## src/rtl/cpu_pkg.sv

```systemverilog
// Shared types for the CPU test sequencer: sequencer states, load-beat kinds
// and default word widths.
package cpu_pkg;

    localparam int IW_DEF = 34;
    localparam int DW_DEF = 32;
    localparam int AW_DEF = 16;

    typedef enum logic [2:0] {
        ST_IDLE      = 3'd0,
        ST_LOAD      = 3'd1,
        ST_RUN       = 3'd2,
        ST_CHECK_RD  = 3'd3,
        ST_CHECK_CMP = 3'd4,
        ST_DONE      = 3'd5
    } seq_state_t;

    typedef enum logic [1:0] {
        KIND_IMEM  = 2'b00,
        KIND_DMEM  = 2'b01,
        KIND_CHECK = 2'b10,
        KIND_RSVD  = 2'b11
    } ld_kind_t;

endpackage

```

## src/rtl/seq_check_table.sv

```systemverilog
// Append-only table of {address, expected data} checks with a random-access
// read port. Entries are not reset; only the fill count is.
module seq_check_table #(
    parameter int NUM_CHECKS = 8,
    parameter int AW         = 16,
    parameter int DW         = 32,
    localparam int CNTW      = $clog2(NUM_CHECKS + 1),
    localparam int IDXW      = $clog2(NUM_CHECKS)
) (
    input  logic            clk,
    input  logic            reset,
    input  logic            clear,
    input  logic            append,
    input  logic [AW-1:0]   app_addr,
    input  logic [DW-1:0]   app_data,
    input  logic [IDXW-1:0] rd_idx,
    output logic [AW-1:0]   rd_addr,
    output logic [DW-1:0]   rd_data,
    output logic [CNTW-1:0] count,
    output logic            full
);

    localparam logic [CNTW-1:0] FULL_CNT = CNTW'(NUM_CHECKS);

    logic [AW-1:0]   addr_mem [NUM_CHECKS];
    logic [DW-1:0]   data_mem [NUM_CHECKS];
    logic [CNTW-1:0] count_q;
    logic [CNTW-1:0] count_d;

    assign full    = (count_q == FULL_CNT);
    assign count   = count_q;
    assign rd_addr = addr_mem[rd_idx];
    assign rd_data = data_mem[rd_idx];

    always_comb begin
        count_d = count_q;
        if (clear) begin
            count_d = '0;
        end else if (append && !full) begin
            count_d = count_q + 1'b1;
        end
    end

    always_ff @(posedge clk) begin
        if (append && !full && !clear) begin
            addr_mem[count_q[IDXW-1:0]] <= app_addr;
            data_mem[count_q[IDXW-1:0]] <= app_data;
        end
    end

    always_ff @(posedge clk or posedge reset) begin
        if (reset) begin
            count_q <= '0;
        end else begin
            count_q <= count_d;
        end
    end

endmodule

```

## src/rtl/cpu_test_sequencer.sv

```systemverilog
// Loads a tagged program/data/check stream into the CPU memories, runs the CPU
// until halt or timeout, then reads back every check and reports the verdict.
module cpu_test_sequencer
    import cpu_pkg::*;
#(
    parameter int IW         = IW_DEF,
    parameter int DW         = DW_DEF,
    parameter int AW         = AW_DEF,
    parameter int NUM_CHECKS = 8,
    parameter int TIMEOUT    = 4096,
    localparam int CW        = $clog2(TIMEOUT + 1),
    localparam int FW        = $clog2(NUM_CHECKS),
    localparam int CNTW      = $clog2(NUM_CHECKS + 1)
) (
    input  logic          clk,
    input  logic          reset,
    input  logic          start,
    input  logic          ld_valid,
    output logic          ld_ready,
    input  logic [1:0]    ld_kind,
    input  logic          ld_last,
    input  logic [AW-1:0] ld_addr,
    input  logic [IW-1:0] ld_wdata,
    output logic          imem_we,
    output logic [AW-1:0] imem_addr,
    output logic [IW-1:0] imem_wdata,
    output logic          dmem_we,
    output logic          dmem_re,
    output logic [AW-1:0] dmem_addr,
    output logic [DW-1:0] dmem_wdata,
    input  logic [DW-1:0] dmem_rdata,
    input  logic          cpu_halt,
    output logic          cpu_reset,
    output logic          busy,
    output logic          done,
    output logic          pass,
    output logic          timeout,
    output logic [FW-1:0] fail_idx,
    output logic [CW-1:0] cycle_count,
    output seq_state_t    dbg_state
);

    localparam logic [CW-1:0] TIMEOUT_CNT = CW'(TIMEOUT);

    // Load stream handshake: a beat transfers on a cycle where ld_valid and
    // ld_ready are both 1; ld_ready depends only on state, never on ld_valid.
    seq_state_t    state_q, state_d;
    logic          last_q, last_d;
    logic          imem_we_q, imem_we_d;
    logic          dmem_we_q, dmem_we_d;
    logic [AW-1:0] addr_q, addr_d;
    logic [IW-1:0] wdata_q, wdata_d;
    logic [CW-1:0] cycle_q, cycle_d;
    logic          overflow_q, overflow_d;
    logic          mismatch_q, mismatch_d;
    logic          timeout_q, timeout_d;
    logic          pass_q, pass_d;
    logic [FW-1:0] fail_idx_q, fail_idx_d;
    logic [CNTW-1:0] idx_q, idx_d;

    logic            ld_xfer;
    logic            tbl_clear;
    logic            tbl_append;
    logic [AW-1:0]   tbl_rd_addr;
    logic [DW-1:0]   tbl_rd_data;
    logic [CNTW-1:0] tbl_count;
    logic            tbl_full;

    seq_check_table #(
        .NUM_CHECKS(NUM_CHECKS),
        .AW        (AW),
        .DW        (DW)
    ) u_check_table (
        .clk     (clk),
        .reset   (reset),
        .clear   (tbl_clear),
        .append  (tbl_append),
        .app_addr(ld_addr),
        .app_data(ld_wdata[DW-1:0]),
        .rd_idx  (idx_q[FW-1:0]),
        .rd_addr (tbl_rd_addr),
        .rd_data (tbl_rd_data),
        .count   (tbl_count),
        .full    (tbl_full)
    );

    // The cycle after the last beat stays in LOAD to retire its write.
    assign ld_ready    = (state_q == ST_LOAD) && !last_q;
    assign ld_xfer     = ld_valid && ld_ready;
    assign cpu_reset   = (state_q != ST_RUN);
    assign busy        = (state_q == ST_LOAD) || (state_q == ST_RUN) ||
                         (state_q == ST_CHECK_RD) || (state_q == ST_CHECK_CMP);
    assign done        = (state_q == ST_DONE);
    assign pass        = pass_q;
    assign timeout     = timeout_q;
    assign fail_idx    = fail_idx_q;
    assign cycle_count = cycle_q;
    assign dbg_state   = state_q;
    assign imem_we     = imem_we_q;
    assign imem_addr   = addr_q;
    assign imem_wdata  = wdata_q;
    assign dmem_we     = dmem_we_q;
    assign dmem_wdata  = wdata_q[DW-1:0];
    assign dmem_re     = (state_q == ST_CHECK_RD);
    assign dmem_addr   = (state_q == ST_CHECK_RD) ? tbl_rd_addr : addr_q;

    always_comb begin
        state_d    = state_q;
        last_d     = last_q;
        imem_we_d  = 1'b0;
        dmem_we_d  = 1'b0;
        addr_d     = addr_q;
        wdata_d    = wdata_q;
        cycle_d    = cycle_q;
        overflow_d = overflow_q;
        mismatch_d = mismatch_q;
        timeout_d  = timeout_q;
        pass_d     = pass_q;
        fail_idx_d = fail_idx_q;
        idx_d      = idx_q;
        tbl_clear  = 1'b0;
        tbl_append = 1'b0;

        case (state_q)
            ST_IDLE, ST_DONE: begin
                if (start) begin
                    state_d    = ST_LOAD;
                    last_d     = 1'b0;
                    cycle_d    = '0;
                    overflow_d = 1'b0;
                    mismatch_d = 1'b0;
                    timeout_d  = 1'b0;
                    pass_d     = 1'b0;
                    fail_idx_d = '0;
                    idx_d      = '0;
                    tbl_clear  = 1'b1;
                end
            end
            ST_LOAD: begin
                if (last_q) begin
                    state_d = ST_RUN;
                end else if (ld_xfer) begin
                    addr_d  = ld_addr;
                    wdata_d = ld_wdata;
                    last_d  = ld_last;
                    case (ld_kind_t'(ld_kind))
                        KIND_IMEM: imem_we_d = 1'b1;
                        KIND_DMEM: dmem_we_d = 1'b1;
                        KIND_CHECK: begin
                            if (tbl_full) begin
                                overflow_d = 1'b1;
                            end else begin
                                tbl_append = 1'b1;
                            end
                        end
                        default: ;
                    endcase
                end
            end
            ST_RUN: begin
                cycle_d = (cycle_q == TIMEOUT_CNT) ? cycle_q : cycle_q + 1'b1;
                idx_d   = '0;
                // Halt takes priority over a timeout landing in the same cycle.
                if (cpu_halt) begin
                    if (tbl_count == '0) begin
                        state_d = ST_DONE;
                        pass_d  = !overflow_q;
                    end else begin
                        state_d = ST_CHECK_RD;
                    end
                end else if (cycle_d == TIMEOUT_CNT) begin
                    state_d   = ST_DONE;
                    timeout_d = 1'b1;
                    pass_d    = 1'b0;
                end
            end
            ST_CHECK_RD: begin
                state_d = ST_CHECK_CMP;
            end
            ST_CHECK_CMP: begin
                if ((dmem_rdata != tbl_rd_data) && !mismatch_q) begin
                    mismatch_d = 1'b1;
                    fail_idx_d = idx_q[FW-1:0];
                end
                idx_d = idx_q + 1'b1;
                if (idx_d == tbl_count) begin
                    state_d = ST_DONE;
                    pass_d  = !mismatch_d && !overflow_q;
                end else begin
                    state_d = ST_CHECK_RD;
                end
            end
            default: state_d = ST_IDLE;
        endcase
    end

    always_ff @(posedge clk or posedge reset) begin
        if (reset) begin
            state_q    <= ST_IDLE;
            last_q     <= 1'b0;
            imem_we_q  <= 1'b0;
            dmem_we_q  <= 1'b0;
            addr_q     <= '0;
            wdata_q    <= '0;
            cycle_q    <= '0;
            overflow_q <= 1'b0;
            mismatch_q <= 1'b0;
            timeout_q  <= 1'b0;
            pass_q     <= 1'b0;
            fail_idx_q <= '0;
            idx_q      <= '0;
        end else begin
            state_q    <= state_d;
            last_q     <= last_d;
            imem_we_q  <= imem_we_d;
            dmem_we_q  <= dmem_we_d;
            addr_q     <= addr_d;
            wdata_q    <= wdata_d;
            cycle_q    <= cycle_d;
            overflow_q <= overflow_d;
            mismatch_q <= mismatch_d;
            timeout_q  <= timeout_d;
            pass_q     <= pass_d;
            fail_idx_q <= fail_idx_d;
            idx_q      <= idx_d;
        end
    end

endmodule
```

## config.mk

```make
export PLATFORM = asap7
export DESIGN_NAME = cpu_test_sequencer
export DESIGN_NICKNAME = d
export VERILOG_FILES = /design/src/rtl/cpu_pkg.sv /design/src/rtl/seq_check_table.sv /design/src/rtl/cpu_test_sequencer.sv
export SDC_FILE = /design/constraint.sdc
export NUM_CORES = 1
export LEC_CHECK = 0
export ABC_AREA = 1
export BUFFER_PORTS_ARGS = -buffer_cell BUFx2_ASAP7_75t_R
export CORE_ASPECT_RATIO = 1.2
export CORE_MARGIN = 2
export CORE_UTILIZATION = 30
export CORNER = WC
export DETAILED_ROUTE_END_ITERATION = 6
export PLACE_DENSITY_LB_ADDON = 0.1
export SLEW_MARGIN = 20
export SYNTH_ARGS = -nofsm -noshare
export SYNTH_HDL_FRONTEND = slang
export SYNTH_SLANG_ARGS = --single-unit
```

## constraint.sdc

```tcl
# times in ps, capacitances in fF
create_clock -name clk -period 543 [get_ports clk]
set_input_delay 108.6 -clock clk [delete_from_list [all_inputs] [get_ports clk]]
set_output_delay 108.6 -clock clk [all_outputs]
set_load 10 [all_outputs]
```

## asap7_excerpts/config.mk

```make
# Excerpt of asap7/config.mk
# The design's config.mk overrides what is set with ?=.
export DONT_USE_CELLS          = *x1p*_ASAP7* *xp*_ASAP7*
export DONT_USE_CELLS          += SDF* ICG*
export PLACE_DENSITY ?= 0.60
export MIN_ROUTING_LAYER       ?= M2
export MIN_CLK_ROUTING_LAYER   ?= M4
export MAX_ROUTING_LAYER       ?= M7
```

## asap7_excerpts/tech.lef

```lef
# Excerpt of asap7/lef/asap7_tech_1x_201209.lef
LAYER M1
  TYPE ROUTING ;
  DIRECTION VERTICAL ;
  PITCH 0.036 ;
  WIDTH 0.018 ;
END M1
LAYER M2
  TYPE ROUTING ;
  DIRECTION HORIZONTAL ;
  WIDTH 0.018 ;
  PITCH 0.045 0.036 ;
END M2
LAYER M3
  TYPE ROUTING ;
  DIRECTION VERTICAL ;
  PITCH 0.036 ;
  WIDTH 0.018 ;
END M3
LAYER M4
  TYPE ROUTING ;
  DIRECTION HORIZONTAL ;
  PITCH 0.048 ;
  WIDTH 0.024 ;
END M4
LAYER M5
  TYPE ROUTING ;
  DIRECTION VERTICAL ;
  PITCH 0.048 ;
  WIDTH 0.024 ;
END M5
LAYER M6
  TYPE ROUTING ;
  DIRECTION HORIZONTAL ;
  PITCH 0.064 ;
  WIDTH 0.032 ;
END M6
LAYER M7
  TYPE ROUTING ;
  DIRECTION VERTICAL ;
  PITCH 0.064 ;
  WIDTH 0.032 ;
  TYPE ROUTING ;
  DIRECTION VERTICAL ;
END M7
# Excerpt of asap7/lef/asap7sc7p5t_28_R_1x_220121a.lef
SITE asap7sc7p5t
  CLASS CORE ;
  SIZE 0.054 BY 0.270 ;
END asap7sc7p5t
```

## asap7_excerpts/setRC.tcl

```tcl
# Excerpt of asap7/setRC.tcl
# Resistance in kohm and capacitance in fF, per um of wire. Final timing uses extracted values instead.
set_layer_rc -layer M2 -resistance 4.62311E-02 -capacitance 1.84542E-01
set_layer_rc -layer M3 -resistance 3.63251E-02 -capacitance 1.53955E-01
set_layer_rc -layer M4 -resistance 2.03083E-02 -capacitance 1.89434E-01
set_layer_rc -layer M5 -resistance 1.93005E-02 -capacitance 1.71593E-01
set_layer_rc -layer M6 -resistance 1.18619E-02 -capacitance 1.76146E-01
set_layer_rc -layer M7 -resistance 1.25311E-02 -capacitance 1.47030E-01
set_wire_rc -signal -resistance 3.23151E-02 -capacitance 1.73323E-01
set_wire_rc -clock -resistance 5.13971E-02 -capacitance 1.44549E-01
```

## asap7_excerpts/cells.lib

```liberty
/* Parts of the Liberty data used for synthesis and timing (excerpt, values as in the source).
   Cells: for some kinds of gate, the type with the most instances after synthesis of run 1. It also
   covers part of the worst setup path after layout of run 1. Delay tables are given for some arcs
   of that path. Of an arc's conditions, only those that set its delay on the path are kept. All
   files have the units and conditions of the first. Everything else is left out. */
/* asap7/lib/NLDM/asap7sc7p5t_AO_RVT_SS_nldm_211120.lib.gz */
library (asap7sc7p5t_AO_RVT_SS_nldm_211120) {
  delay_model : table_lookup;
  capacitive_load_unit (1,ff);
  leakage_power_unit : "1pW";
  time_unit : "1ps";
  voltage_unit : "1V";
  nom_temperature : 100;
  nom_voltage : 0.63;
  operating_conditions (PVT_0P63V_100C) {
    process : 1;
    temperature : 100;
    voltage : 0.63;
  }
  cell (AO21x1_ASAP7_75t_R) {
    area : 0.08748;
    leakage_power () {
      value : 1595.57;
    }
    pin (Y) {
      direction : output;
      function : "(A1 * A2) + (B)";
      max_capacitance : 46.08;
    }
    pin (A1) {
      direction : input;
      capacitance : 0.514506;
    }
    pin (A2) {
      direction : input;
      capacitance : 0.528252;
    }
    pin (B) {
      direction : input;
      capacitance : 0.529141;
    }
  }
}
/* asap7/lib/NLDM/asap7sc7p5t_INVBUF_RVT_SS_nldm_220122.lib.gz */
library (asap7sc7p5t_INVBUF_RVT_SS_nldm_211120) {
  lu_table_template (delay_template_7x7_x1) {
    variable_1 : input_net_transition;
    variable_2 : total_output_net_capacitance;
  }
  cell (BUFx6f_ASAP7_75t_R) {
    area : 0.1458;
    pin (Y) {
      direction : output;
      function : "A";
      max_capacitance : 184.32;
      timing () {
        related_pin : "A";
        timing_sense : positive_unate;
        timing_type : combinational;
        cell_rise (delay_template_7x7_x1) {
          index_1 ("5, 10, 20, 40, 80, 160, 320");
          index_2 ("2.88, 5.76, 11.52, 23.04, 46.08, 92.16, 184.32");
          values ( \
            "20.5335, 24.3213, 31.0418, 43.7513, 68.6791, 118.332, 217.476", \
            "22.4354, 26.2877, 32.9521, 45.683, 70.6435, 120.283, 219.439", \
            "26.0903, 29.8465, 36.5101, 49.2132, 74.2049, 123.891, 223.056", \
            "32.6793, 36.4116, 43.1712, 55.8653, 80.8319, 130.511, 229.672", \
            "41.9632, 45.89, 52.7456, 65.4894, 90.5078, 140.126, 239.295", \
            "55.0518, 59.2984, 66.3618, 79.146, 104.113, 153.693, 252.871", \
            "72.2747, 77.3622, 84.9622, 97.9026, 122.668, 172.183, 271.924" \
          );
        }
      }
    }
    pin (A) {
      direction : input;
      capacitance : 1.11924;
    }
  }
}
/* asap7/lib/NLDM/asap7sc7p5t_OA_RVT_SS_nldm_211120.lib.gz */
library (asap7sc7p5t_OA_RVT_SS_nldm_211120) {
  lu_table_template (delay_template_7x7_x1) {
    variable_1 : input_net_transition;
    variable_2 : total_output_net_capacitance;
  }
  cell (OA211x2_ASAP7_75t_R) {
    area : 0.11664;
    pin (Y) {
      direction : output;
      function : "(A1 * B * C) + (A2 * B * C)";
      max_capacitance : 92.16;
      timing () {
        related_pin : "B";
        timing_sense : positive_unate;
        timing_type : combinational;
        when : "(A1 * A2 * C)";
        cell_fall (delay_template_7x7_x1) {
          index_1 ("5, 10, 20, 40, 80, 160, 320");
          index_2 ("1.44, 2.88, 5.76, 11.52, 23.04, 46.08, 92.16");
          values ( \
            "52.6754, 58.8834, 68.6641, 84.8274, 114.046, 170.411, 282.341", \
            "54.3689, 60.5942, 70.3764, 86.6268, 115.854, 172.225, 284.156", \
            "57.5715, 63.7942, 73.5612, 89.8033, 119.07, 175.448, 287.356", \
            "64.5959, 70.8144, 80.6286, 96.8584, 126.142, 182.533, 294.458", \
            "79.7972, 85.8514, 95.6142, 111.83, 141.093, 197.478, 309.389", \
            "105.545, 112.206, 122.343, 138.857, 168.102, 224.511, 336.308", \
            "141.372, 148.87, 160.256, 177.742, 207.79, 264.297, 376.009" \
          );
        }
      }
    }
    pin (A1) {
      direction : input;
      capacitance : 0.452518;
    }
    pin (A2) {
      direction : input;
      capacitance : 0.481403;
    }
    pin (B) {
      direction : input;
      capacitance : 0.364942;
    }
    pin (C) {
      direction : input;
      capacitance : 0.375156;
    }
  }
}
/* asap7/lib/NLDM/asap7sc7p5t_SEQ_RVT_SS_nldm_220123.lib */
library (asap7sc7p5t_SEQ_RVT_SS_nldm_220123) {
  cell (DFFHQNx1_ASAP7_75t_R) {
    area : 0.2916;
    leakage_power () {
      value : 3148.24;
    }
    pin (QN) {
      direction : output;
      function : "IQN";
      max_capacitance : 46.08;
    }
    pin (CLK) {
      direction : input;
      capacitance : 0.446638;
    }
    pin (D) {
      direction : input;
      capacitance : 0.524726;
    }
    ff (IQN,IQNN) {
      clocked_on : "CLK";
      next_state : "!D";
    }
  }
}
/* asap7/lib/NLDM/asap7sc7p5t_SIMPLE_RVT_SS_nldm_211120.lib.gz */
library (asap7sc7p5t_SIMPLE_RVT_SS_nldm_211120) {
  cell (NOR2x1_ASAP7_75t_R) {
    area : 0.08748;
    leakage_power () {
      value : 1352.53;
    }
    pin (Y) {
      direction : output;
      function : "(!A * !B)";
      max_capacitance : 46.08;
    }
    pin (A) {
      direction : input;
      capacitance : 0.940205;
    }
    pin (B) {
      direction : input;
      capacitance : 0.955654;
    }
  }
}
```

== After elaboration in Yosys (flattened, before gate mapping) ==
Memories as Yosys holds them, arrays and structs flattened.
Index checks and enable logic that the tools add are counted.
Operators by class
  bitwise logic cells: 1
  reductions and logical operators: 34
  equal/unequal tests: 25
  divide/modulo/power cells: 0
  $mul: 0
  mux-type cells: 55
  magnitude comparators: 0
  add/sub/neg operators: 3
  shift-type cells: 0
Operators with widths (count)
  $mux W1: 32
  $ne A32 B32 Y1: 1
  $eq A13 B13 Y1 const B: 2
  $mux W13: 2
  $pmux W13 S2: 1
  $mux W3: 8
  $mux W16: 1
  $pmux W3 S5: 1
  $add A13 B1 Y13 const B: 1
  $mux W4: 3
  $pmux W4 S3: 1
  $ne A2 B1 Y1 const B: 5
  $ne A2 B2 Y1 const B: 5
  $ne A3 B2 Y1 const B: 3
  $reduce_and A3 Y1: 3
  $add A4 B1 Y4 const B: 2
  $pmux W1 S2: 4
  $reduce_and A2 Y1: 4
  $reduce_bool A2 Y1: 4
  $eq A3 B2 Y1 const B: 2
  $eq A3 B3 Y1 const B: 2
  $logic_and A1 B1 Y1: 6
  $logic_not A1 Y1: 6
  $pmux W3 S2: 1
  16 further kinds: 18
Word-level totals
  bits in writable memories: 384
  memory bits (read-only): 0
  latch bits: 0
  memories kept: 2
  bits in registers: 84
  output and inout port bits: 126
Memory list
  u_check_table.data_mem: depth 8, bits a word 32, rd ports 1, clocked after memory_dff 0, write ports 1, RTL line seq_check_table.sv:26  | logic [DW-1:0] data_mem [NUM_CHECKS];
  u_check_table.addr_mem: depth 8, bits a word 16, rd ports 1, clocked after memory_dff 0, write ports 1, RTL line seq_check_table.sv:25  | logic [AW-1:0] addr_mem [NUM_CHECKS];

== Longest topological paths before layout ==
Gate-level depths: netlist of run 1.
  depth in word-level cells: 10
  gate-level depth with buffers: 17

== Hierarchy ==
From an unflattened synthesis of run 1, not the netlist that was laid out.
Unflattened totals
  cell total of the unflattened synthesis: 3262
  area total of the unflattened synthesis: 420.633 µm²
By module, submodules not included
  seq_check_table: area an instance 346.421 µm², cells an instance 2692, instances 1
  cpu_test_sequencer: area an instance 74.212 µm², cells an instance 570, instances 1

== Least setup slack after synthesis of run 1 ==
No wires, ideal clock.
  path type: register to output
  start point: reg idx_q[2]
  end point: out dmem_addr[10]
  arrival time: 517.6 ps
  cell stages (with the launch flop): 10
  slack: -83.2 ps
  path through: DFFASRHQNx1 > BUFx2 > INVx1 > BUFx3 > BUFx3 > BUFx2 > BUFx2 > OA21x2 > OA211x2 > OAI22x1
Between the ends
  word-level cells in the longest chain between the ends: 2
Ends and longest elaborated chain
  from (decl): RTL line cpu_test_sequencer.sv:59  | logic [CNTW-1:0] idx_q, idx_d;
  from (signal assigned): RTL line cpu_test_sequencer.sv:225  | idx_q <= idx_d;
  $mem_v2 Z8 W16
  $mux W16: RTL line cpu_test_sequencer.sv:105  | assign dmem_addr = (state_q == ST_CHECK_RD) ? tbl_rd_addr : addr_q;
  to (decl): RTL line cpu_test_sequencer.sv:29  | output logic [AW-1:0] dmem_addr,
No other way between the ends.

== Worst setup path after layout of run 1 ==
  start point: reg idx_q[1]
  end point: out dmem_addr[5]
Same word-level chain as after synthesis.

== The excerpt's cells in the synthesized netlist of run 1 ==
Instances and area
  NOR2x1: count 673, area of all instances 58.874 µm²
  AO21x1: count 411, area of all instances 35.954 µm²
  DFFHQNx1: count 384, area of all instances 111.974 µm²
  BUFx6f: count 36, area of all instances 5.249 µm²
  OA211x2: count 29, area of all instances 3.383 µm²
  types not in the excerpt (35): count 1564, area of all instances 164.083 µm²
  all cells: count 3097, area of all instances 379.517 µm²

== Worst setup path after layout of run 1, arc by arc ==
Extracted parasitics: loads include the wires, and delays are computed at the effective capacitance, not at the whole load.
Start of the path
  path type: register to output
  launch clock arrival: 150.2 ps
Arcs
  DFFASRHQNx1: pins CLK to QN, transitions rise to rise, input wire delay 0.0 ps, slew at the input 24.5 ps, output load 2.22 fF, cell delay 97.9 ps
  BUFx6f: pins A to Y, transitions rise to rise, input wire delay 0.3 ps, slew at the input 53.5 ps, output load 7.88 fF, cell delay 41.4 ps
  BUFx12f: pins A to Y, transitions rise to rise, input wire delay 2.0 ps, slew at the input 27.5 ps, output load 7.80 fF, cell delay 29.8 ps
  INVx13: pins A to Y, transitions rise to fall, input wire delay 1.3 ps, slew at the input 17.7 ps, output load 9.64 fF, cell delay 12.2 ps
  BUFx12f: pins A to Y, transitions fall to fall, input wire delay 3.0 ps, slew at the input 16.3 ps, output load 3.62 fF, cell delay 26.3 ps
  BUFx12f: pins A to Y, transitions fall to fall, input wire delay 0.8 ps, slew at the input 11.0 ps, output load 6.16 fF, cell delay 25.7 ps
  AO21x1: pins B to Y, transitions fall to fall, input wire delay 1.7 ps, slew at the input 14.5 ps, output load 0.57 fF, cell delay 32.6 ps
  AO21x1: pins B to Y, transitions fall to fall, input wire delay 0.0 ps, slew at the input 16.6 ps, output load 0.52 fF, cell delay 32.8 ps
  OA211x2: pins B to Y, transitions fall to fall, input wire delay 0.0 ps, slew at the input 13.6 ps, output load 1.91 fF, cell delay 57.4 ps
  OAI22x1: pins B1 to Y, transitions fall to rise, input wire delay 0.4 ps, slew at the input 26.9 ps, output load 1.23 fF, cell delay 26.4 ps
  BUFx6f: pins A to Y, transitions rise to rise, input wire delay 0.1 ps, slew at the input 40.6 ps, output load 10.38 fF, cell delay 41.4 ps
At the end point
  arrival time: 585.0 ps
  data required time: 434.4 ps
  slack: -150.6 ps

==> summary.txt, run 1 <==
=====================================================================================
Startpoint types                                                             register
Signal arrival time at the worst endpoint                                      585 ps
Total global-route track usage                                                 0.0768
CP max stage delay                                                              98 ps
Peak fanout along the critical path                                                 8
Maximum ir drop on the vdd rail                                               4.52 mV
M4 WL                                                                          657 um
Die W                                                                         36.5 um
Outcome                                                                  finished, violations left
Floorplan Core Area                                                          1250 um2
Total wirelength of the detailed-routed design                              11,200 um
Via count of the first global-routing pass                                      24.9k
Synth cell types                                                                   40
Root buf cell                                                            BUFx8_ASAP7_75t_R
Class of the most critical setup path                                    register to output port
Placement Cell Area                                                           410 um2
Period utilisation layout                                                        1.28
Portion of the post-synthesis area used by sequential elements                  0.379
Routability Congestion                                                          0.559
Wire length on M3                                                             5690 um
Num ports                                                                         216
Most area-consuming cells after synthesis                                DFFHQNx1_ASAP7_75t_R (30%), NOR2x1_ASAP7_75t_R (16%), AO21x1_ASAP7_75t_R (9.5%)
Total grt overflow                                                                  0
Cell repeated most along the worst path                                  BUFx12f_ASAP7_75t_R
Total of flip-flops plus latches after synthesis                                  468
DRT Pass-1 Iters                                                                    4
Number of max-slew violations in the final report                                   0
Required time worst endpoint                                                   434 ps
DRC violation count after routing                                                   0
Final core utilization                                                          0.381
Num Clock Sinks                                                                   468
Clock Tree Buf Depth                                                                3
TritonCTS clock tree                                                             done
Worst-case setup slack after placement                                        -106 ps
Vias after detailed routing                                                     27.5k
Critical path's top delay family                                         buffers and inverters
Path type of the worst min-delay path                                    input port to register
Leakage component of the power                                                7340 nW
Count of maximum capacitance violations                                             0
Y dimension of the die                                                        43.0 um
Number of levels in the clock H-tree                                                1
Syn Inst Count                                                                  3,097
Syn_area_per_cell                                                           0.123 um2
Finished Cell Area                                                            476 um2
Dpl hpwl                                                                      7370 um
Violated checks                                                          setup timing
Cell type contributing the most total cell area after synthesis          DFFHQNx1_ASAP7_75t_R
Synth Flop Type                                                          DFFHQNx1_ASAP7_75t_R
Count of endpoints failing setup in the final report                              363
Worst Skew                                                                    16.8 ps
Synth-to-layout area growth                                                     25.5%
Final worst path period need                                                   694 ps
Portion of synthesized cell area occupied by the leading cell type              0.295
Cell type of the slowest stage on the worst timing path                  DFFASRHQNx1_ASAP7_75t_R
Final Instance Count excl. Fillers                                              3,942
Total buffers and inverters traversed by the critical path                          6
Num CTS Buffers                                                                    30
Drt initial violations                                                            455
Worst slew pin tran                                                            156 ps
Critical path cell sequence                                              BUFx6f, BUFx12f, INVx13, BUFx12f, BUFx12f, AO21x1, AO21x1, OA211x2, OAI22x1, BUFx6f
Ys async rst share                                                              0.179
Vias per inst                                                                    6.98
Final count of hold timing violations                                               0
Initial standard-cell utilization of the core                                   0.303
Setup crit end kind                                                       output port
Post-layout worst setup margin                                                -151 ps
Port-buffer cells                                                                 215
Share of cells above drive strength 1                                           0.317
Relative slew margins                                                           0.513
Detailed-routing wirelength on M2                                             4660 um
Cell Pwr Density                                                          8850 nW/um2
Post-Syn Area                                                                 380 um2
Fin nets                                                                        3,650
Die outline area                                                             1570 um2
Number of diodes added for antenna fixing                                           0
Clock-pin slew of the registers on the worst-case setup and hold paths          24 ps
Overall power after layout                                                    4.21 mW
Unrepaired setup endpoints after global routing                                   yes
Max Clock Freq                                                               1440 MHz
Largest net degree at the start of global routing                                  42
Count of placed standard cells including taps                                   3,709
Worst-Skew Late Latency                                                        152 ps
Number of warnings reported in the yosys synthesis log                              1
Number of nets with antenna violations after detailed routing                       0
WL/cell                                                                       2.84 um
First-pass GRT wire length                                                  15,100 um
Row cnt                                                                           143
=====================================================================================
-- path summary, 6_finish.rpt --
kind | slack [ps] | cells past startpoint | end | startpoint
setup / recovery | -151 | 10 | dmem_addr[5] | idx_q[1]
hold / removal | 11 | 2 | imem_wdata[22] | ld_wdata[22]
setup reg to reg | -141 | 17 | fail_idx[1] | idx_q[1]
hold reg to reg | 85 | 1 | fail_idx[0] | fail_idx[0]
max in group asynchronous | 368 | 5 | idx_q[0] | reset
min in group asynchronous | 29 | 4 | cycle_count[1] | reset
-- flip-flops by register name, indices dropped and copies added (netlist names) --
| name | count |
|---|---|
| u_check_table.data_mem | 256 |
| u_check_table.addr_mem | 128 |
| imem_wdata | 34 |
| imem_addr | 16 |
| cycle_count | 13 |
| idx_q | 4 |
| u_check_table.count | 4 |
| dbg_state | 3 |
| fail_idx | 3 |
| dmem_we | 1 |
| imem_we | 1 |
| last_q | 1 |
| mismatch_q | 1 |
| overflow_q | 1 |
| pass | 1 |
| timeout | 1 |
-- timing repair --
action | 4_1_cts | 5_1_grt
setup endpoints to repair | 321 | 411
cloned | 14 | 46
gates resized for setup | 232 | 489
hold buffers | 48 | 1
setup buffers | 35 | 39
pin swaps | 22 | 19
hold endpoints to repair | 144 | 1
-- metal layers --
metal  up-vias  GRT usage  share of wire
M1       10649          -              -
M2       15703      0.181           0.42
M3        1025      0.164           0.51
M4         154     0.0145          0.059
M5           0    0.00959          0.016
M6           0          0              0
M7           -          0              0
-- logic make-up (layout without fill, tap and decap cells) --
group,Yosys count,count (layout),synth area share
AND/OR/NAND/NOR,1036,1037,0.250
AO/OA/AOI/OAI,949,949,0.257
other,1,84,0.000115
buffers and inverters,637,1040,0.111
flip-flops,468,468,0.379
XOR/XNOR,6,6,0.00254
-- worst reg2reg max path, delay by kind of cell, from the launching register on --
kind	cells	stage delay [ps]
compound gates	6	142
buf+inv	7	282
flops	1	104
simple gates	4	113
-- power by group --
part	switching (mW)	internal (mW)	total, mW
Combinational	1.37	0.943	2.32
Sequential	0.135	1.05	1.19
Clock	0.311	0.397	0.708
-- cell type report --
cell class                 instances  area [um2]
tap                              358        10.4
tie                               84        3.67
timing repair buffer             641        80.0
clock inverter                     9       0.962
multi-input combinational       1992         209
inverter                         343        15.8
clock buffer                      47        12.8
fill                            6026         775
sequential                       468         144
-- synthesized netlist by cell type (2+ instances only) --
master                     n
BUFx6f_ASAP7_75t_R        36
AND4x1_ASAP7_75t_R         2
AND2x2_ASAP7_75t_R        12
NOR3x1_ASAP7_75t_R         2
AO21x1_ASAP7_75t_R       411
NAND2x1_ASAP7_75t_R      245
NOR2x2_ASAP7_75t_R         4
AOI22x1_ASAP7_75t_R        4
OAI21x1_ASAP7_75t_R      170
AOI21x1_ASAP7_75t_R      179
XOR2x2_ASAP7_75t_R         5
BUFx4f_ASAP7_75t_R        24
NAND3x1_ASAP7_75t_R       48
DFFHQNx1_ASAP7_75t_R     384
BUFx3_ASAP7_75t_R         52
BUFx2_ASAP7_75t_R        168
AND3x1_ASAP7_75t_R        26
INVx1_ASAP7_75t_R        340
BUFx5_ASAP7_75t_R          8
AO21x2_ASAP7_75t_R        99
BUFx12f_ASAP7_75t_R        4
OAI22x1_ASAP7_75t_R       16
BUFx4_ASAP7_75t_R          2
AO22x1_ASAP7_75t_R         4
AND5x1_ASAP7_75t_R         2
AO32x1_ASAP7_75t_R        11
DFFASRHQNx1_ASAP7_75t_R   84
OA211x2_ASAP7_75t_R       29
AND3x4_ASAP7_75t_R         3
OA21x2_ASAP7_75t_R        26
NOR2x1_ASAP7_75t_R       673
OR3x1_ASAP7_75t_R         16
-- cell usage in the layout, fill, tap and decap left out, drive strengths merged --
cell type | synthesis | final
INV | 343 | 351
AO32 | 11 | 11
AND4 | 2 | 2
AND5 | 2 | 2
NAND2 | 245 | 245
BUF | 294 | 688
AOI21 | 179 | 179
AOI22 | 4 | 4
AO22 | 4 | 4
CKINVDC | 0 | 1
OR2 | 1 | 1
XOR2 | 5 | 5
OA211 | 29 | 29
DFFHQN | 384 | 384
AND3 | 29 | 29
OAI21 | 170 | 170
OR3 | 16 | 16
OAI22 | 16 | 16
NAND3 | 48 | 48
NOR2 | 677 | 677
DFFASRHQN | 84 | 84
AND2 | 13 | 14
XNOR2 | 1 | 1
OR4 | 1 | 1
TIEHI | 1 | 84
OA21 | 26 | 26
AO21 | 510 | 510
NOR3 | 2 | 2
-- metrics by stage --
step,hold slack (ps),TNS (ps)
final,10.7,-12567
after floorplan,79.2,-1217
after global routing,0.279,-17613
after global placement,85.7,-4163
after detailed placement,85.3,-4034
after CTS,0.0609,-12883
No activity file was read; power rests on OpenSTA's default activity.
==> run 2, diff against run 1 <==
==> constraint.sdc (replaced) <==
# times in ps, capacitances in fF
create_clock -name clk -period 681 [get_ports clk]
set_input_delay 136.2 -clock clk [delete_from_list [all_inputs] [get_ports clk]]
set_output_delay 136.2 -clock clk [all_outputs]
set_load 10 [all_outputs]
==> run 2 against run 1 <==
  * The run still ends with setup timing unresolved
  * Largest cell class unchanged
  * Setup slack improved by 110 ps
  * First-iteration DRC count fell by 3.1%
  * Sequential cell count did not move
  * Critical path type unchanged
  * Die area did not move
  * Routed wire length fell by 8.8%
  * Highest routed layer unchanged
  * Global-route usage fell by 0.090 points
  * Combinational power fell by 25%
==> summary.txt, run 2 (synthesis results as in run 1) <==
=====================================================================================
Layout fillers                                                                  5,892   was 6,026
Class of the most critical setup path                                    register to output port   unchanged
Post-layout worst setup margin                                               -40.8 ps   was -151 ps
Clock Tree Buf Depth                                                                3   unchanged
Path type of the worst min-delay path                                    input port to async pin   was input port to register
Signal arrival time at the worst endpoint                                      586 ps   was 585 ps
Count of maximum capacitance violations                                             0   unchanged
Num Clock Sinks                                                                   468   unchanged
Critical register-to-register path startpoint                                idx_q[0]   was idx_q[1]
Switching portion of total power                                                0.438   was 0.431
Worst-case setup slack after placement                                       -12.0 ps   was -106 ps
Die W                                                                         36.5 um   unchanged
Critical path cell sequence                                              BUFx6f, BUFx6f, NOR2x2, INVx3, BUFx6f, OA211x2, NAND2x2, NAND2x1, OAI22x1, BUFx6f   was BUFx6f, BUFx12f, INVx13, BUFx12f, BUFx12f, AO21x1, AO21x1, OA211x2, OAI22x1, BUFx6f
Die outline area                                                             1570 um2   unchanged
Worst slew pin tran                                                            206 ps   was 156 ps
Final worst path period need                                                   722 ps
Clock power share                                                               0.172   was 0.168
Worst Skew                                                                    17.5 ps   was 16.8 ps
Number of levels in the clock H-tree                                                1   unchanged
Leakage component of the power                                                5140 nW   was 7340 nW
Root buf cell                                                            BUFx8_ASAP7_75t_R   unchanged
Floorplan Core Area                                                          1250 um2   unchanged
Y dimension of the die                                                        43.0 um   unchanged
Power dissipated by switching net loads                                       1.41 mW   was 1.81 mW
Placement Cell Area                                                           394 um2   was 410 um2
DRT Pass-1 Iters                                                                    4   unchanged
Relative slew margins                                                           0.357   was 0.513
Worst-Skew Late Latency                                                        152 ps   about the same
WL/cell                                                                       2.79 um   was 2.84 um
Vias after detailed routing                                                     25.7k   was 27.5k
Share of cells above drive strength 1                                           0.186   was 0.317
Period utilisation layout                                                        1.06
Final core utilization                                                          0.332   was 0.381
CP max stage delay                                                             101 ps   was 98 ps
Dpl hpwl                                                                      6990 um   was 7370 um
Most common cell after layout, fill and taps aside                       NOR2x1_ASAP7_75t_R   unchanged
Startpoint types                                                             register   unchanged
Total grt overflow                                                                  0   unchanged
Port-buffer cells                                                                 215   unchanged
Overall power after layout                                                    3.23 mW   was 4.21 mW
Vias per inst                                                                    7.03   was 6.98
Number of max-slew violations in the final report                                   0   unchanged
Flip-flop and latch area                                                      144 um2   unchanged
Number of diodes added for antenna fixing                                           0   unchanged
Clock-pin slew of the registers on the worst-case setup and hold paths          26 ps   was 24 ps
Final count of hold timing violations                                               0   unchanged
Maximum ir drop on the vdd rail                                               3.27 mV   was 4.52 mV
Cell-internal power                                                           1.81 mW   was 2.39 mW
Sequential cell fraction of total power                                         0.291   was 0.282
Unrepaired setup endpoints after global routing                                   yes   unchanged
Outcome                                                                  finished, violations left   unchanged
Routability Congestion                                                          0.554   was 0.559
First-pass GRT wire length                                                  14,800 um   was 15,100 um
Total global-route track usage                                                 0.0759   was 0.0768
Cells on worst reg2reg path                                                        17   unchanged
Required time worst endpoint                                                   545 ps   was 434 ps
Row cnt                                                                           143   unchanged
DRC violation count after routing                                                   0   unchanged
Violated checks                                                          setup timing   unchanged
Num ports                                                                         216   unchanged
Cell type of the slowest stage on the worst timing path                  DFFASRHQNx1_ASAP7_75t_R   unchanged
Total wirelength of the detailed-routed design                              10,200 um   was 11,200 um
Peak fanout along the critical path                                                 7   was 8
Register-to-register path setup slack                                          -22 ps   was -141 ps
Fin nets                                                                        3,370   was 3,650
Largest net degree at the start of global routing                                  57   was 42
Setup crit end kind                                                       output port   unchanged
Final hold slack                                                              14.0 ps   was 10.7 ps
Finished Cell Area                                                            415 um2   was 476 um2
Total buffers and inverters traversed by the critical path                          5   was 6
Cell repeated most along the worst path                                  BUFx6f_ASAP7_75t_R   was BUFx12f_ASAP7_75t_R
TritonCTS clock tree                                                             done   unchanged
Count of endpoints failing setup in the final report                               19   was 363
Max reg flops                                                                     256   unchanged
Num CTS Buffers                                                                    30   unchanged
Initial standard-cell utilization of the core                                   0.303   unchanged
Cell Pwr Density                                                          7780 nW/um2   was 8850 nW/um2
Combined area of the multi-input logic cells                                  194 um2   was 209 um2
Max Clock Freq                                                               1390 MHz
Number of nets with antenna violations after detailed routing                       0   unchanged
Reg-to-reg critical path endpoint                                         fail_idx[1]   unchanged
Critical path's top delay family                                         buffers and inverters   unchanged
Most frequent cells in the layout                                        NOR2x1_ASAP7_75t_R (672), AO21x1_ASAP7_75t_R (411), DFFHQNx1_ASAP7_75t_R (384), INVx1_ASAP7_75t_R (336), BUFx2_ASAP7_75t_R (262)   was NOR2x1_ASAP7_75t_R (442), AO21x1_ASAP7_75t_R (411), DFFHQNx1_ASAP7_75t_R (384), BUFx2_ASAP7_75t_R (349), INVx1_ASAP7_75t_R (331)
Synth-to-layout area growth                                                     9.41%   was 25.5%
Via count of the first global-routing pass                                      24.0k   was 24.9k
Comb pwr share                                                                  0.537   was 0.550
Drt initial violations                                                            441   was 455
=====================================================================================
==> run 2: how the worst max path moves through the flow <==
stage | start | to | cells after the start
6_report | idx_q[0] | dmem_addr[14] | 10
4_1_cts | idx_q[0] | dmem_addr[11] | 10
3_5_place_dp | idx_q[0] | fail_idx[2] | 16
5_1_grt | idx_q[0] | dmem_addr[3] | 10
3_3_place_gp | idx_q[0] | fail_idx[2] | 16
2_1_floorplan | idx_q[2] | dmem_addr[10] | 9
==> run 2: power by group through the flow <==
stage | clock network [mW] | logic (mW) | registers (mW)
final | 0.557 | 1.74 | 0.940
after global routing | 0.589 | 1.83 | 0.949
after detailed placement | 0 | 1.68 | 0.962
after global placement | 0 | 1.68 | 0.962
after floorplan | 0 | 1.45 | 0.948
after CTS | 0.570 | 1.74 | 0.941
==> run 2: repair_timing <==
item                                    CTS  global route
gates cloned                              4             2
pin swaps                                 6            17
hold buffers                              1             0
resized for setup                       102            14
endpoints found under the hold margin     1             0
setup buffers                            20            11
endpoints found under the setup margin   20            48
==> run 2: final cells by class <==
type | count | share of cell area
inverter | 343 | 0.0374
tie | 84 | 0.00885
clock buffer | 47 | 0.0302
sequential | 468 | 0.346
clock inverter | 9 | 0.00204
timing repair inverter | 1 | 0.000281
multi-input combinational | 1991 | 0.467
tap | 358 | 0.0251
timing repair buffer | 361 | 0.0824
==> run 2: metrics by stage <==
| step | TNS (ps) | instances |
|---|---|---|
| 5_1_grt | -1169 | 3662 |
| 2_1_floorplan | 0 | 3180 |
| 3_3_place_gp | -4.98 | 3567 |
| 3_5_place_dp | -31.8 | 3567 |
| 6_report | -601 | 3662 |
| 4_1_cts | -748 | 3648 |
==> run 2: layer usage <==
metal	part of all wire	global-route usage	vias up	wire length, um
M5	0.022	0.0115	0	223
M1	-	-	10088	-
M4	0.058	0.0143	153	594
M2	0.42	0.181	14542	4330
M7	0	0	-	0
M6	0	0	0	0
M3	0.50	0.160	960	5060
==> run 3, diff against run 2 <==
==> constraint.sdc (replaced) <==
# times in ps, capacitances in fF
create_clock -name clk -period 681 [get_ports clk]
set_input_delay 136.2 -clock clk [delete_from_list [all_inputs] [get_ports clk]]
set_output_delay 136.2 -clock clk [all_outputs]
set_load 1 [all_outputs]
==> run 3 against run 2 <==
  * The flow still finishes with violations (setup timing)
  * Non-clock buffer count shrank 5
  * Clock skew grew 2.0 ps
  * Core utilization shrank 0.057 points
  * Routed wire length grew 0.39%
  * Fmax grew 3.3%
  * Cell area shrank 0.17%
==> summary.txt, run 3 (synthesis results as in run 1) <==
=====================================================================================
Outcome                                                                  finished, violations left   unchanged
Violated checks                                                          setup timing   unchanged
Required time worst endpoint                                                   545 ps   about the same
Num CTS Buffers                                                                    30   unchanged
Critical path cell sequence                                              BUFx6f, NOR2x2, BUFx12f, INVx5, BUFx12f, OA211x2, NAND2x2, NAND2x1, OAI22x1, BUFx3   was BUFx6f, BUFx6f, NOR2x2, INVx3, BUFx6f, OA211x2, NAND2x2, NAND2x1, OAI22x1, BUFx6f
Cell type of the slowest stage on the worst timing path                  DFFASRHQNx1_ASAP7_75t_R   unchanged
Initial standard-cell utilization of the core                                   0.303   unchanged
Total wirelength of the detailed-routed design                              10,200 um   about the same
Worst slew pin tran                                                            201 ps   was 206 ps
Count of placed standard cells including taps                                   3,566   was 3,567
Share of cells above drive strength 1                                           0.185   was 0.186
Routability Congestion                                                          0.554   about the same
Total global-route track usage                                                 0.0765   was 0.0759
M4 WL                                                                          599 um   was 594 um
Unrepaired setup endpoints after global routing                                   yes   unchanged
Final worst path period need                                                   698 ps   was 722 ps
Most frequent cells in the layout                                        NOR2x1_ASAP7_75t_R (673), AO21x1_ASAP7_75t_R (411), DFFHQNx1_ASAP7_75t_R (384), INVx1_ASAP7_75t_R (336), BUFx2_ASAP7_75t_R (252)   was NOR2x1_ASAP7_75t_R (672), AO21x1_ASAP7_75t_R (411), DFFHQNx1_ASAP7_75t_R (384), INVx1_ASAP7_75t_R (336), BUFx2_ASAP7_75t_R (262)
Period utilisation layout                                                        1.03   was 1.06
Signal arrival time at the worst endpoint                                      562 ps   was 586 ps
Port-buffer cells                                                                 215   unchanged
Total grt overflow                                                                  0   unchanged
Total buffers and inverters traversed by the critical path                          5   unchanged
Maximum ir drop on the vdd rail                                               3.06 mV   was 3.27 mV
Wire length on M3                                                             5130 um   was 5060 um
Largest net degree at the start of global routing                                  45   was 57
Final hold slack                                                              12.5 ps   was 14.0 ps
Root buf cell                                                            BUFx8_ASAP7_75t_R   unchanged
Flip-flop and latch area                                                      144 um2   unchanged
Final count of hold timing violations                                               0   unchanged
Setup crit end kind                                                       output port   unchanged
Post-layout worst setup margin                                               -17.5 ps   was -40.8 ps
Final Instance Count excl. Fillers                                              3,657   was 3,662
Top layer in use                                                                   M5   unchanged
Path type of the worst min-delay path                                    input port to register   was input port to async pin
Critical path's top delay family                                         buffers and inverters   unchanged
Most common cell after layout, fill and taps aside                       NOR2x1_ASAP7_75t_R   unchanged
Clock Tree Buf Depth                                                                3   unchanged
Number of diodes added for antenna fixing                                           0   unchanged
Finished Cell Area                                                            415 um2   about the same
Class of the most critical setup path                                    register to output port   unchanged
Vias per inst                                                                    7.02   was 7.03
Detailed-routing wirelength on M2                                             4300 um   was 4330 um
Placement Cell Area                                                           394 um2   about the same
CP max stage delay                                                             108 ps   was 101 ps
Row cnt                                                                           143   unchanged
Floorplan Core Area                                                          1250 um2   unchanged
Relative slew margins                                                           0.371   was 0.357
Final core utilization                                                          0.331   was 0.332
Cell Pwr Density                                                          7030 nW/um2   was 7780 nW/um2
Combined area of the multi-input logic cells                                  194 um2   about the same
Die outline area                                                             1570 um2   unchanged
Cell repeated most along the worst path                                  BUFx12f_ASAP7_75t_R   was BUFx6f_ASAP7_75t_R
Sum Neg Setup Slack                                                           -207 ps   was -601 ps
Count of maximum capacitance violations                                             0   unchanged
Synth-to-layout area growth                                                     9.22%   was 9.41%
DRC violation count after routing                                                   0   unchanged
Number of levels in the clock H-tree                                                1   unchanged
Worst-Skew Late Latency                                                        154 ps   was 152 ps
TritonCTS clock tree                                                             done   unchanged
Peak fanout along the critical path                                                13   was 7
Num Clock Sinks                                                                   468   unchanged
Clock-pin slew of the registers on the worst-case setup and hold paths          25 ps   was 26 ps
Fin nets                                                                        3,366   was 3,370
Startpoint types                                                             register   unchanged
DRT Pass-1 Iters                                                                    4   unchanged
WL/cell                                                                       2.80 um   was 2.79 um
Number of nets with antenna violations after detailed routing                       0   unchanged
First-pass GRT wire length                                                  14,900 um   was 14,800 um
Count of endpoints failing setup in the final report                               19   unchanged
Worst Skew                                                                    19.6 ps   was 17.5 ps
Number of max-slew violations in the final report                                   0   unchanged
Max Clock Freq                                                               1430 MHz   was 1390 MHz
Max reg flops                                                                     256   unchanged
Vias after detailed routing                                                     25.7k   about the same
Drt initial violations                                                            473   was 441
Via count of the first global-routing pass                                      24.0k   about the same
Num ports                                                                         216   unchanged
Y dimension of the die                                                        43.0 um   unchanged
Layout fillers                                                                  5,995   was 5,892
Die W                                                                         36.5 um   unchanged
Register-to-register path setup slack                                           -9 ps   was -22 ps
Leakage component of the power                                                5120 nW   was 5140 nW
Dpl hpwl                                                                      7040 um   was 6990 um
=====================================================================================
run 3: cell types whose count changed in the layout (fill, tap and decap cells not counted), sizes merged:
cell	delta
INV	-3
CKINVDC	+2
BUF	-4
run 3: final timing paths:
kind,startpoint,endpoint,cells after the start
max,idx_q[1],dmem_addr[13],10
min,ld_wdata[33],imem_wdata[33],2
max reg2reg,idx_q[1],fail_idx[2],17
min reg2reg,fail_idx[1],fail_idx[1],1
max in group asynchronous,reset,fail_idx[1],3
min in group asynchronous,reset,cycle_count[2],2
run 3: repair_timing:
item / in CTS / in global routing
pin swaps: 12 / 22
gates cloned: 6 / 0
hold endpoints to repair: 2 / 0
setup buffers: 26 / 2
resized for setup: 92 / 10
hold buffers: 2 / 0
setup endpoints to repair: 20 / 35
run 3: per-stage QoR:
step | setup WS, ps | power [mW]
after floorplan | 79.2 | 2.11
after global placement | -1.62 | 2.33
after detailed placement | -4.71 | 2.34
after CTS | -26.3 | 2.95
after global routing | -39.2 | 3.04
final | -17.5 | 2.91
run 3: power breakdown:
group	total (mW)	switching, mW	internal (mW)
combinational	1.42	0.775	0.640
sequential	0.941	0.101	0.839
clock	0.555	0.244	0.311
total	2.91	1.12	1.79
run 3: routing by layer:
metal | vias up | global-route usage
M6 | 0 | 0
M4 | 157 | 0.0152
M2 | 14482 | 0.178
M7 | - | 0
M3 | 941 | 0.164
M5 | 0 | 0.0112
M1 | 10079 | -
run 3: area by class of cell:
cell class	instances	area share
multi-input combinational	1991	0.468
sequential	468	0.347
timing repair buffer	356	0.0795
inverter	343	0.0376
clock buffer	48	0.0305
tap	358	0.0252
tie	84	0.00886
clock inverter	7	0.00267
timing repair inverter	2	0.000563
